### src/rtl/ana_monitor.sv
// ana_monitor: registers the state/carry outputs of the `analysis` block,
// counts carry rising edges, detects the symbol walk 001 -> 010 -> 100 and
// offers a snapshot of the carry count over a valid/ready handshake.
module ana_monitor #(
  parameter int CNT_W = 8
) (
  input  logic             clk,
  input  logic             reset,
  input  logic             o1,
  input  logic             o2,
  input  logic             o3,
  input  logic             c,
  input  logic             report_ready,
  output logic [CNT_W-1:0] count,
  output logic             wrap,
  output logic             hit,
  output logic             report_valid,
  output logic [CNT_W-1:0] report_data,
  output logic             overrun
);

  typedef enum logic [1:0] {
    IDLE = 2'd0,
    S1   = 2'd1,
    S2   = 2'd2
  } state_t;

  localparam logic [CNT_W-1:0] CNT_ONE  = {{(CNT_W-1){1'b0}}, 1'b1};
  localparam logic [CNT_W-1:0] CNT_ONES = {CNT_W{1'b1}};

  logic [2:0]       sym_q;
  logic             c_q;
  logic             c_qq;
  logic             rise;
  logic [CNT_W-1:0] count_next;
  state_t           state;
  state_t           state_next;
  logic             hit_next;
  logic             transfer;

  // Input register stage: sample the symbol and a two-deep carry history.
  always_ff @(posedge clk) begin
    if (reset) begin
      sym_q <= 3'b000;
      c_q   <= 1'b0;
      c_qq  <= 1'b0;
    end else begin
      sym_q <= {o3, o2, o1};
      c_q   <= c;
      c_qq  <= c_q;
    end
  end

  // Carry edge detect and the value the counter takes on this edge.
  always_comb begin
    rise       = c_q & ~c_qq;
    count_next = count;
    if (rise) begin
      count_next = count + CNT_ONE;
    end else begin
      count_next = count;
    end
  end

  // Carry-edge counter with a registered wrap pulse on the all-ones -> 0 step.
  always_ff @(posedge clk) begin
    if (reset) begin
      count <= '0;
      wrap  <= 1'b0;
    end else begin
      count <= count_next;
      wrap  <= rise & (count == CNT_ONES);
    end
  end

  // Pattern FSM state register.
  always_ff @(posedge clk) begin
    if (reset) begin
      state <= IDLE;
    end else begin
      state <= state_next;
    end
  end

  // Pattern FSM next state; a 001 from any state restarts the walk.
  always_comb begin
    state_next = IDLE;
    case (state)
      IDLE: begin
        if (sym_q == 3'b001) state_next = S1;
        else                 state_next = IDLE;
      end
      S1: begin
        if (sym_q == 3'b010)      state_next = S2;
        else if (sym_q == 3'b001) state_next = S1;
        else                      state_next = IDLE;
      end
      S2: begin
        if (sym_q == 3'b010)      state_next = S2;
        else if (sym_q == 3'b001) state_next = S1;
        else                      state_next = IDLE;
      end
      default: state_next = IDLE;
    endcase
  end

  // Pattern FSM output: completion is a 100 seen while in S2.
  always_comb begin
    hit_next = 1'b0;
    if ((state == S2) && (sym_q == 3'b100)) begin
      hit_next = 1'b1;
    end else begin
      hit_next = 1'b0;
    end
  end

  assign transfer = report_valid & report_ready;

  // Registered hit pulse and the single-entry report slot with sticky overrun.
  always_ff @(posedge clk) begin
    if (reset) begin
      hit          <= 1'b0;
      report_valid <= 1'b0;
      report_data  <= '0;
      overrun      <= 1'b0;
    end else begin
      hit <= hit_next;
      if (hit_next && (!report_valid || transfer)) begin
        report_valid <= 1'b1;
        report_data  <= count_next;
      end else if (hit_next) begin
        overrun <= 1'b1;
      end else if (transfer) begin
        report_valid <= 1'b0;
      end else begin
        report_valid <= report_valid;
      end
    end
  end

endmodule
### config.mk
export PLATFORM = asap7
export DESIGN_NAME = ana_monitor
export DESIGN_NICKNAME = d
export VERILOG_FILES = /design/src/rtl/ana_monitor.sv
export SDC_FILE = /design/constraint.sdc
export NUM_CORES = 1
export LEC_CHECK = 0
export ABC_AREA = 1
export BUFFER_PORTS_ARGS = -buffer_cell BUFx3_ASAP7_75t_R
export CAP_MARGIN = 25
export CORE_ASPECT_RATIO = 0.8
export CORE_MARGIN = 1
export CORE_UTILIZATION = 40
export CORNER = BC
export CTS_BUF_LIST = BUFx4_ASAP7_75t_R
export DETAILED_ROUTE_END_ITERATION = 12
export GPL_TIMING_DRIVEN = 0
export PLACE_DENSITY = 0.63
export SLEW_MARGIN = 20
export SYNTH_ARGS = -nofsm -noshare
export SYNTH_HDL_FRONTEND = slang
export SYNTH_SLANG_ARGS = --single-unit
### constraint.sdc
# times in ps, capacitances in fF
create_clock -name clk -period 240 [get_ports clk]
set_input_delay 24 -clock clk [delete_from_list [all_inputs] [get_ports clk]]
set_output_delay 24 -clock clk [all_outputs]
set_load 1 [all_outputs]
==> key figures, run 1 <==
Outcome
  • Outcome: complete, no violations

Setup path
  • Worst reg2reg endpoint: report_data[1]$_SDFFE_PP0P_
  • R2r startpoint: count[0]$_SDFF_PP0_
  • Nature of the critical path endpoint: flip-flop
  • Critical Path AT: approximately 180 ps
  • Critical-path maximum fanout: 3
  • Critical path class: reg -> reg
  • CP Launch Type: flip-flop
  • WP data required: 273 ps
  • Worst reg-to-reg path cell count: 6
  • Reg2Reg Setup Slack: about 91 ps

Timing
  • Setup TNS: 0 ps
  • Final hold vios: 0
  • Setup Skew: roughly 1.9 ps
  • Post-route minimum period: between 100 and 150 ps
  • Final setup fails: 0
  • Max frequency: about 6700 MHz
  • Worst hold slack: roughly 0.14 ps
  • Unrepaired setup endpoints after global routing: no
  • Final Max Slew Viols: 0
  • Max-Slew Margin vs Limit: between 80% and 90%
  • Worst slew pin tran: between 30 and 40 ps
  • Post-route clock period utilization: a little over 60%

GRT
  • Largest net degree at the start of global routing: 15
  • First-pass GRT wire length: ~450 µm
  • Gr ovfl total: 0
  • Tot GR Track Use: between 4 and 5%
  • Vias in the first global route: ~1.1k

Routing
  • M4 WL: about 10 µm
  • Final wirelength: between 200 and 300 µm
  • Pre-antenna DRT Iters: 3
  • DR iter-0 viols: 13
  • Routed length per instance: roughly 1.2 µm
  • M3 wire length: approximately 110 µm
  • Post-route ant nets: 0
  • Routed vias/inst: about 5
  • Via count: between 1k and 1.5k
  • WL M2: roughly 120 µm
  • Drt drc: 0

Job
  • Max-capacitance violation count: 0

Die
  • Io pins: 27
  • Starting Density: between 40% and 50%
  • Die H: slightly below 8 µm
  • Die area: about 75 µm²
  • Core Area: between 40 and 50 µm²
  • Site Rows: 21
  • Die width: ~9.4 µm

Logic synthesis
  • Synthesized area: around 18 µm²
  • Synth Net Count: ~140
  • Synth cell types: 23
  • Register area share after synthesis: around 45%
  • Leading area contributor after synthesis: DFFHQNx1
  • Synth warnings: 1
  • Top cell type's share of synthesized area: approximately 45%
  • Ranking of synthesized cells by area: DFFHQNx1, INVx1, NOR2x2, NAND3x2, NOR2x1
  • Cells after Synth: roughly 130
  • Number of synthesized register bits: 27
  • Synthesized area per cell: 0.1381 µm²

Final layout
  • # fillers: ~240
  • Net count, final: 170
  • P&R area growth vs syn: 23.76%
  • # diodes: 0
  • Share of layout cells above drive strength 1: between 40% and 50%

Clocking
  • CTS clk-pin slew, worst paths: around 21 ps
  • CTS tree: built
  • Clock Latency Late Sink: approximately 40 ps
  • Resized cells post-CTS: 0
  • Setup bufs post-CTS: 0
  • Total CTS buffers: 3
  • CTS H-Tree Depth: 1
  • CTS Buffer Depth: 2
  • Clock sinks: 27
  • Root buf cell: BUFx4

Pwr
  • Pleak: 14.38 nW
  • P per Cell Area: between 10,000 and 15,000 nW/µm²
  • Combinational share of power: ~7.3%
  • Flop pwr share: between 60% and 70%
  • Net Sw Power: 0.00006305 W
  • Peak supply drop: approximately 4300 µV
  • P_int: ~0.00022 W
  • Sw frac: about 22%
  • Clock share of power: between 30% and 40%

Placement
  • Post-DP HPWL: about 210 µm
  • GPL Wtd Cong: just under 0.5
  • IO Port Bufs: 26

Worst hold path
  • Origin of the worst min-delay path: reset
  • Hold Crit Class: in -> reg
  • Hold endpoint: report_data[5]$_SDFFE_PP0P_
  • Hold Path Depth: 3
## worst max path at each step
stage / from / to / slack, ps
2_1_floorplan: sym_q[1]$_SDFF_PP0_ / report_data[7]$_SDFFE_PP0P_ / 95
3_3_place_gp: c_q$_SDFF_PP0_ / report_data[1]$_SDFFE_PP0P_ / 89
3_5_place_dp: count[0]$_SDFF_PP0_ / report_data[7]$_SDFFE_PP0P_ / 88
4_1_cts: count[0]$_SDFF_PP0_ / report_data[1]$_SDFFE_PP0P_ / 90
5_1_grt: sym_q[1]$_SDFF_PP0_ / report_data[6]$_SDFFE_PP0P_ / 83
6_report: count[0]$_SDFF_PP0_ / report_data[1]$_SDFFE_PP0P_ / 91
## stage by stage
step	utilization (%)	cell area [µm²]	instances	power, W	worst slack [ps]
after floorplan	-	17.67	128	0.0001944	94.95
after global placement	50.47	21.17	196	0.0002005	88.76
after detailed placement	50.47	21.17	196	0.0002007	87.77
after CTS	52.14	21.87	204	0.0002869	89.93
after global routing	52.14	21.87	204	0.0002906	83.42
final	52.14	21.87	204	0.0002848	90.58
## repair_timing
| item | in CTS | in global routing |
|---|---|---|
| setup endpoints to repair | 0 | 0 |
| hold buffers | 4 | 0 |
| endpoints found under the hold margin | 4 | 0 |
## cells in the final DEF (no fill, tap or decap)
cell,n
AND2x2,6
AND3x1,2
AND3x4,1
AND4x1,1
AND5x1,1
AO21x1,8
AOI21x1,6
BUFx12f,1
BUFx2,5
BUFx3,27
BUFx4,4
DFFHQNx1,27
INVx1,25
INVx2,6
INVx8,1
NAND2x1,5
NAND2x2,3
NAND3x2,3
NOR2x1,10
NOR2x2,7
OA211x2,1
OA21x2,5
OAI21x1,3
XOR2x2,4
## kinds of logic (layout without fill, tap and decap cells)
kind of cell,count (synthesis),after routing,synth area share (%)
AND/OR/NAND/NOR,39,39,26.98
buffers and inverters,35,69,11.39
flip-flops,27,27,44.55
AO/OA/AOI/OAI,23,23,13.45
XOR/XNOR,4,4,3.630
## cell type report
cell class / instances / area, µm² / share of cell area (%)
flip-flops and latches: 27 / 7.873 / 36.00
multi-input cells: 66 / 7.786 / 35.60
repair buffers: 30 / 2.566 / 11.73
inverters: 32 / 1.589 / 7.267
well taps: 42 / 1.225 / 5.600
plain buffers: 3 / 0.4228 / 1.933
clock buffers: 4 / 0.4082 / 1.867
## Yosys cell counts
master / n
DFFHQNx1: 27
INVx1: 25
NOR2x1: 10
AO21x1: 8
NOR2x2: 7
AND2x2: 6
AOI21x1: 6
INVx2: 6
NAND2x1: 5
OA21x2: 5
XOR2x2: 4
NAND2x2: 3
NAND3x2: 3
OAI21x1: 3
AND3x1: 2
AND3x4: 1
AND4x1: 1
AND5x1: 1
BUFx12f: 1
BUFx2: 1
BUFx3: 1
INVx8: 1
OA211x2: 1
## per-layer routing
metal / part of all wire (%) / vias up / GRT usage [%]
M1: - / 448 / -
M2: 46 / 527 / 10.85
M3: 42 / 31 / 8.549
M4: 4.0 / 17 / 1.479
M5: 6.3 / 0 / 2.855
M6: 0 / 0 / 0
M7: 0 / - / 0
## registers in the layout (all words and copies together) (netlist names)
name and flops:
count 8, sym_q 3, wrap 1, c_qq 1
report_data 8, c_q 1, hit 1, report_valid 1
state 2, overrun 1
## power by group through the flow
stage           clock, W  combinational, W  sequential (W)
3_3_place_gp           0         0.0000193        0.000181
3_5_place_dp           0         0.0000194        0.000181
2_1_floorplan          0         0.0000134        0.000181
6_report       0.0000897         0.0000207        0.000174
5_1_grt        0.0000942         0.0000218        0.000175
4_1_cts        0.0000914         0.0000209        0.000175
## critical path, stage by stage (launching register included)
cell and delay, ps:
DFFHQNx1 50, NOR2x2 17, INVx2 10, NOR2x2 12, AO21x1 23, AO21x1 19, AOI21x1 9
No activity file was read; power rests on OpenSTA's default activity.
==> run 2: changes to the inputs <==
Clock period 240 ps to 144 ps, I/O delays scaled along.
==> run 2 against run 1 <==
Net effect:
- the run now ends with negative setup slack unresolved
- sequential cell count unchanged
- combinational power rose by 120%
- total power grew 70%
- wire length increased by 13%
- sequential power increased by 67%
- global-route usage is 0.077 points higher
- largest power group unchanged
==> key figures, run 2 (synthesis gave the netlist of run 1 again) <==
Pwr
  • P per Cell Area: 20,520 nW/µm² (+58%)
  • Pleak: 16.36 nW (+14%)
  • Peak supply drop: 6589 µV (+52%)

Final layout
  • # diodes: 0 (unchanged)
  • P&R area growth vs syn: 33.83%
  • Top Registers: count (8), report_data (8), sym_q (3)
  • Net count, final: 193 (+14%)
  • Share of layout cells above drive strength 1: 52.97% (+7.3 points)
  • Most common cell after layout, fill and taps aside: BUFx3
  • Most frequent cells in the layout: BUFx3, DFFHQNx1, INVx1

Timing
  • Post-route minimum period: 144.2 ps (-5.265 ps)
  • Max-Slew Margin vs Limit: 88.68% (+0.47 points)
  • Final Max Slew Viols: 0 (unchanged)
  • Worst slew pin tran: 36.21 ps (-1.489 ps)
  • Worst hold slack: 2.319 ps (+2.176 ps)
  • Post-route clock period utilization: 100.1% (+38 points)
  • Max frequency: 6937 MHz (+3.7%)
  • Unrepaired setup endpoints after global routing: yes
  • Final setup fails: 1 (+1)
  • Setup Skew: 1.988 ps (+0.05795 ps)
  • PnR worst setup slack: -0.1569 ps (-90.74 ps)
  • Final hold vios: 0 (unchanged)

Clocking
  • CTS clk-pin slew, worst paths: 20 ps (about the same)
  • Clock Latency Late Sink: 40 ps (about the same)
  • CTS H-Tree Depth: 1 (unchanged)
  • Total CTS buffers: 3 (unchanged)
  • Root buf cell: BUFx4
  • CTS Buffer Depth: 2 (unchanged)
  • Clock sinks: 27 (unchanged)
  • CTS tree: built

GRT
  • Vias in the first global route: 1,165 (+8.2%)
  • First-pass GRT wire length: 463 µm (+3.3%)
  • Largest net degree at the start of global routing: 15 (unchanged)
  • Tot GR Track Use: 4.881% (+0.077 points)
  • Gr ovfl total: 0 (unchanged)

Routing
  • Routed vias/inst: 5.172 (+3.1%)
  • Post-route ant nets: 0 (unchanged)
  • Final wirelength: 285 µm (+13%)
  • M3 wire length: 134 µm (+25%)
  • Routed length per instance: 1.256 µm (+1.6%)
  • Drt drc: 0 (unchanged)
  • Max layer used: M5
  • WL M2: 115 µm (-1.7%)
  • DR iter-0 viols: 14 (+1)
  • Via count: 1,174 (+15%)
  • Pre-antenna DRT Iters: 3 (unchanged)
  • M4 WL: 15 µm (+50%)

Setup path
  • Critical path class: reg -> reg
  • CP Launch Type: flip-flop
  • Reg2Reg Setup Slack: -0.2 ps (-91 ps)
  • Critical-path maximum fanout: 3 (unchanged)
  • Critical Path AT: 177 ps (-6 ps)
  • Nature of the critical path endpoint: flip-flop
  • WP data required: 177 ps (-97 ps)

Die
  • Die H: 7.945 µm (unchanged)
  • Site Rows: 21 (unchanged)
  • Io pins: 27 (unchanged)
  • Die area: 74.93 µm² (unchanged)
  • Starting Density: 42.13% (unchanged)
  • Core Area: 41.95 µm² (unchanged)
  • Die width: 9.431 µm (unchanged)

Placement
  • GPL Wtd Cong: 0.4899 (-0.24%)
  • Pre-CTS setup slack: -7.405 ps (-95.17 ps)
  • Post-DP HPWL: 207.9 µm (-0.91%)
  • IO Port Bufs: 26 (unchanged)

Outcome
  • Failing checks: negative setup slack
  • Outcome: complete, but fails checks

Job
  • Max-capacitance violation count: 0 (unchanged)

Worst hold path
  • Hold Crit Class: in -> reg
-- run 2: cell types whose count changed in the layout (fill, tap and decap cells not counted) --
cell / change
BUFx3: +17
BUFx2: +6
AND3x2: +1
BUFx12f: -1
DFFHQNx1: -1
DFFHQNx2: +1
-- run 2: what timing repair did --
item / 4_1_cts / 5_1_grt
gates resized for setup: 1 / 0
hold buffers: 10 / 0
setup buffers: 8 / 9
endpoints found under the setup margin: 11 / 9
cloned: 0 / 1
pin swaps: 6 / 11
endpoints found under the hold margin: 10 / 0
-- run 2: path summary, 6_finish.rpt --
check	endpoint	start	cells after the start
setup / recovery	report_data[1]$_SDFFE_PP0P_	count[0]$_SDFF_PP0_	6
hold / removal	report_data[5]$_SDFFE_PP0P_	reset	4
setup reg to reg	report_data[1]$_SDFFE_PP0P_	count[0]$_SDFF_PP0_	6
hold reg to reg	report_data[1]$_SDFFE_PP0P_	report_data[1]$_SDFFE_PP0P_	1
-- run 2: area by class of cell --
class,instances,area (µm²)
fill,214,18.30
tap,42,1.225
inverter,32,1.589
timing repair buffer,53,4.491
buffer,2,0.1604
clock buffer,4,0.4082
sequential,27,7.888
multi-input combinational,67,7.888
-- run 2: power by group --
part / switching [W] / internal, W / leakage, nW
logic: 0.0000200 / 0.0000265 / 11.6
registers: 0.00000530 / 0.000285 / 4.47
clock network: 0.0000815 / 0.0000669 / 0.304
-- run 2: worst max-delay path, stage by stage, from the launching register on --
cell      delay, ps
DFFHQNx1         50
NOR2x2           15
INVx2            10
NOR2x2           12
AO21x1           22
AO21x1           18
AOI21x1           9
-- run 2: layer usage --
layer  up-vias  GRT usage (%)
M1         496              -
M2         617          10.09
M3          43          9.617
M4          18          1.314
M5           0          2.977
M6           0              0
M7           -              0
-- run 2: metrics by stage --
step	power (W)	std cells	setup TNS [ps]	instance area, µm²	utilization (%)
floorplan	0.0003240	128	-6.599	17.67	-
detailed placement	0.0003345	196	-66.07	21.17	50.47
global route	0.0004945	227	-25.73	23.65	56.38
global placement	0.0003342	196	-55.23	21.17	50.47
CTS	0.0004859	217	-0.05655	22.76	54.26
finish	0.0004853	227	-0.1569	23.65	56.38
==> run 3: changes to the inputs <==
==> constraint.sdc (replaced) <==
# times in ps, capacitances in fF
create_clock -name clk -period 144 [get_ports clk]
set_input_delay 28.8 -clock clk [delete_from_list [all_inputs] [get_ports clk]]
set_output_delay 28.8 -clock clk [all_outputs]
set_load 1 [all_outputs]
==> run 3 against run 2 <==
Net effect:
- the run still ends with negative setup slack unresolved
- fmax fell by 0.88%
- clock power barely moved
- critical path depth did not move
- combinational power fell by 9.2%
- register-to-register slack barely moved
- global-route usage rose by 0.069 points
- clock skew fell by 0.22 ps
- hold slack improved by 2.4 ps
- sequential cell count did not move
- total power fell by 0.61%
- sequential power barely moved
- setup slack got worse by 1.3 ps
- critical path type unchanged
- critical endpoint unchanged
- largest power group unchanged
==> key figures, run 3 (synthesis gave the netlist of run 1 again) <==
Clocking
  • Clock sinks: 27 (unchanged)
  • Root buf cell: BUFx4
  • CTS Buffer Depth: 2 (unchanged)
  • CTS H-Tree Depth: 1 (unchanged)
  • CTS clk-pin slew, worst paths: 20 ps (about the same)
  • Total CTS buffers: 3 (unchanged)
  • CTS tree: built
  • Clock Latency Late Sink: 40 ps (about the same)

Die
  • Die H: 7.945 µm (unchanged)
  • Die width: 9.431 µm (unchanged)
  • Site Rows: 21 (unchanged)
  • Die area: 74.93 µm² (unchanged)
  • Core Area: 41.95 µm² (unchanged)
  • Io pins: 27 (unchanged)
  • Starting Density: 42.13% (unchanged)

Routing
  • DR iter-0 viols: 15 (+1)
  • M3 wire length: 138 µm (+3.0%)
  • Pre-antenna DRT Iters: 2 (-1)
  • WL M2: 115 µm (unchanged)
  • Final wirelength: 287 µm (+0.70%)
  • Routed vias/inst: 5.085 (-1.7%)
  • Drt drc: 0 (unchanged)
  • Routed length per instance: 1.287 µm (+2.5%)
  • M4 WL: 14 µm (-6.7%)
  • Via count: 1,134 (-3.4%)
  • Post-route ant nets: 0 (unchanged)

Timing
  • Unrepaired setup endpoints after global routing: yes
  • Worst hold slack: 4.717 ps (+2.399 ps)
  • Final hold vios: 0 (unchanged)
  • Max-Slew Margin vs Limit: 88.65% (about the same)
  • PnR worst setup slack: -1.438 ps (-1.282 ps)
  • Max frequency: 6876 MHz (-0.88%)
  • Post-route minimum period: 145.4 ps (+1.282 ps)
  • Worst slew pin tran: 36.32 ps (+0.1091 ps)
  • Post-route clock period utilization: 101.0% (+0.89 points)
  • Setup Skew: 1.771 ps (-0.2162 ps)
  • Final setup fails: 2 (+1)
  • Final Max Slew Viols: 0 (unchanged)
  • Setup TNS: -2.781 ps (-2.624 ps)

Pwr
  • P per Cell Area: 20,610 nW/µm² (+0.44%)
  • Pleak: 16.38 nW (+0.11%)
  • Peak supply drop: 6645 µV (+0.86%)

Placement
  • IO Port Bufs: 26 (unchanged)
  • GPL Wtd Cong: 0.4899 (unchanged)
  • Placed Instances: 196 (unchanged)
  • Post-DP HPWL: 207.9 µm (unchanged)

GRT
  • Largest net degree at the start of global routing: 15 (unchanged)
  • Tot GR Track Use: 4.951% (+0.069 points)
  • Gr ovfl total: 0 (unchanged)
  • First-pass GRT wire length: 469 µm (+1.3%)
  • Vias in the first global route: 1,156 (-0.77%)

Final layout
  • Most frequent cells in the layout: BUFx3, DFFHQNx1, INVx1
  • Top Registers: count (8), report_data (8), sym_q (3)
  • # diodes: 0 (unchanged)
  • Cell Count, Final, Fillers Out: 223 (-1.8%)
  • P&R area growth vs syn: 32.43%
  • Net count, final: 189 (-2.1%)
  • # fillers: 216 (+0.93%)
  • Register Area: 7.888 µm² (unchanged)
  • Share of layout cells above drive strength 1: 52.49% (-0.49 points)
  • Most common cell after layout, fill and taps aside: BUFx3
  • Multi-input logic area: 7.888 µm² (unchanged)

Outcome
  • Failing checks: negative setup slack
  • Outcome: complete, but fails checks

Setup path
  • Critical path class: reg -> reg
  • CP max-delay cell: DFFHQNx1
  • CP Cell Sequence: NOR2x2 -> INVx2 -> NOR2x2 -> AO21x1 -> AO21x1 -> AOI21x1
  • WP data required: 177 ps (about the same)
  • Critical-path maximum fanout: 3 (unchanged)
  • Critical Path AT: 179 ps (about the same)
  • CP Launch Type: flip-flop
  • Worst path max stage delay: 49 ps (about the same)
  • Nature of the critical path endpoint: flip-flop

Job
  • Max-capacitance violation count: 0 (unchanged)

Worst hold path
  • Hold Crit Class: in -> reg
-- run 3: changes by cell type in the layout (fill, tap and decap cells not counted), sizes merged --
cell,change
BUF,-4
-- run 3: path summary, 6_finish.rpt --
| kind | slack, ps | depth (start not counted) | end | startpoint |
|---|---|---|---|---|
| hold reg to reg | 37 | 1 | report_data[1]$_SDFFE_PP0P_ | report_data[1]$_SDFFE_PP0P_ |
| setup / recovery | -1 | 6 | report_data[1]$_SDFFE_PP0P_ | count[0]$_SDFF_PP0_ |
| setup reg to reg | -1 | 6 | report_data[1]$_SDFFE_PP0P_ | count[0]$_SDFF_PP0_ |
| hold / removal | 5 | 3 | report_data[5]$_SDFFE_PP0P_ | reset |
-- run 3: what timing repair did --
action | CTS | global route
setup buffers | 11 | 8
gates cloned | 0 | 1
hold buffers | 4 | 0
pin swaps | 2 | 8
resized for setup | 2 | 0
endpoints found under the setup margin | 15 | 14
hold endpoints to repair | 4 | 0
-- run 3: where the power goes --
part           internal (W)  switching, W
clock network     0.0000669     0.0000827
logic             0.0000233     0.0000188
registers          0.000285    0.00000537
-- run 3: layout make-up --
cell class                      count  share of cell area, %
Timing Repair Buffer               49                  18.07
Tap cell                           42                  5.234
Multi-Input combinational cell     67                  33.71
Sequential cell                    27                  33.71
Clock buffer                        4                  1.745
Inverter                           32                  6.854
Buffer                              2                 0.6854
-- run 3: critical path: cells and delay by family, from the launching register on --
| kind | cells | cell delay [ps] |
|---|---|---|
| AO/OA/AOI/OAI | 3 | 49 |
| flip-flops | 1 | 49 |
| AND/OR/NAND/NOR | 2 | 29 |
| buffers and inverters | 1 | 10 |
-- run 3: metrics by stage --
step	power [W]	cell area, µm²	worst slack [ps]	util [%]
after global routing	0.0004913	23.40	-6.750	55.79
after detailed placement	0.0003345	21.17	-7.405	50.47
after floorplan	0.0003240	17.67	-1.054	-
after CTS	0.0004831	22.60	-2.385	53.88
after global placement	0.0003342	21.17	-6.148	50.47
final	0.0004823	23.40	-1.438	55.79
-- run 3: per-layer routing --
layer / global-route usage (%) / up-vias / part of all wire [%]
M7: 0 / - / 0
M6: 0 / 0 / 0
M5: 2.855 / 0 / 6.6
M4: 1.369 / 18 / 4.9
M3: 9.840 / 36 / 48
M2: 10.24 / 592 / 40
M1: - / 488 / -
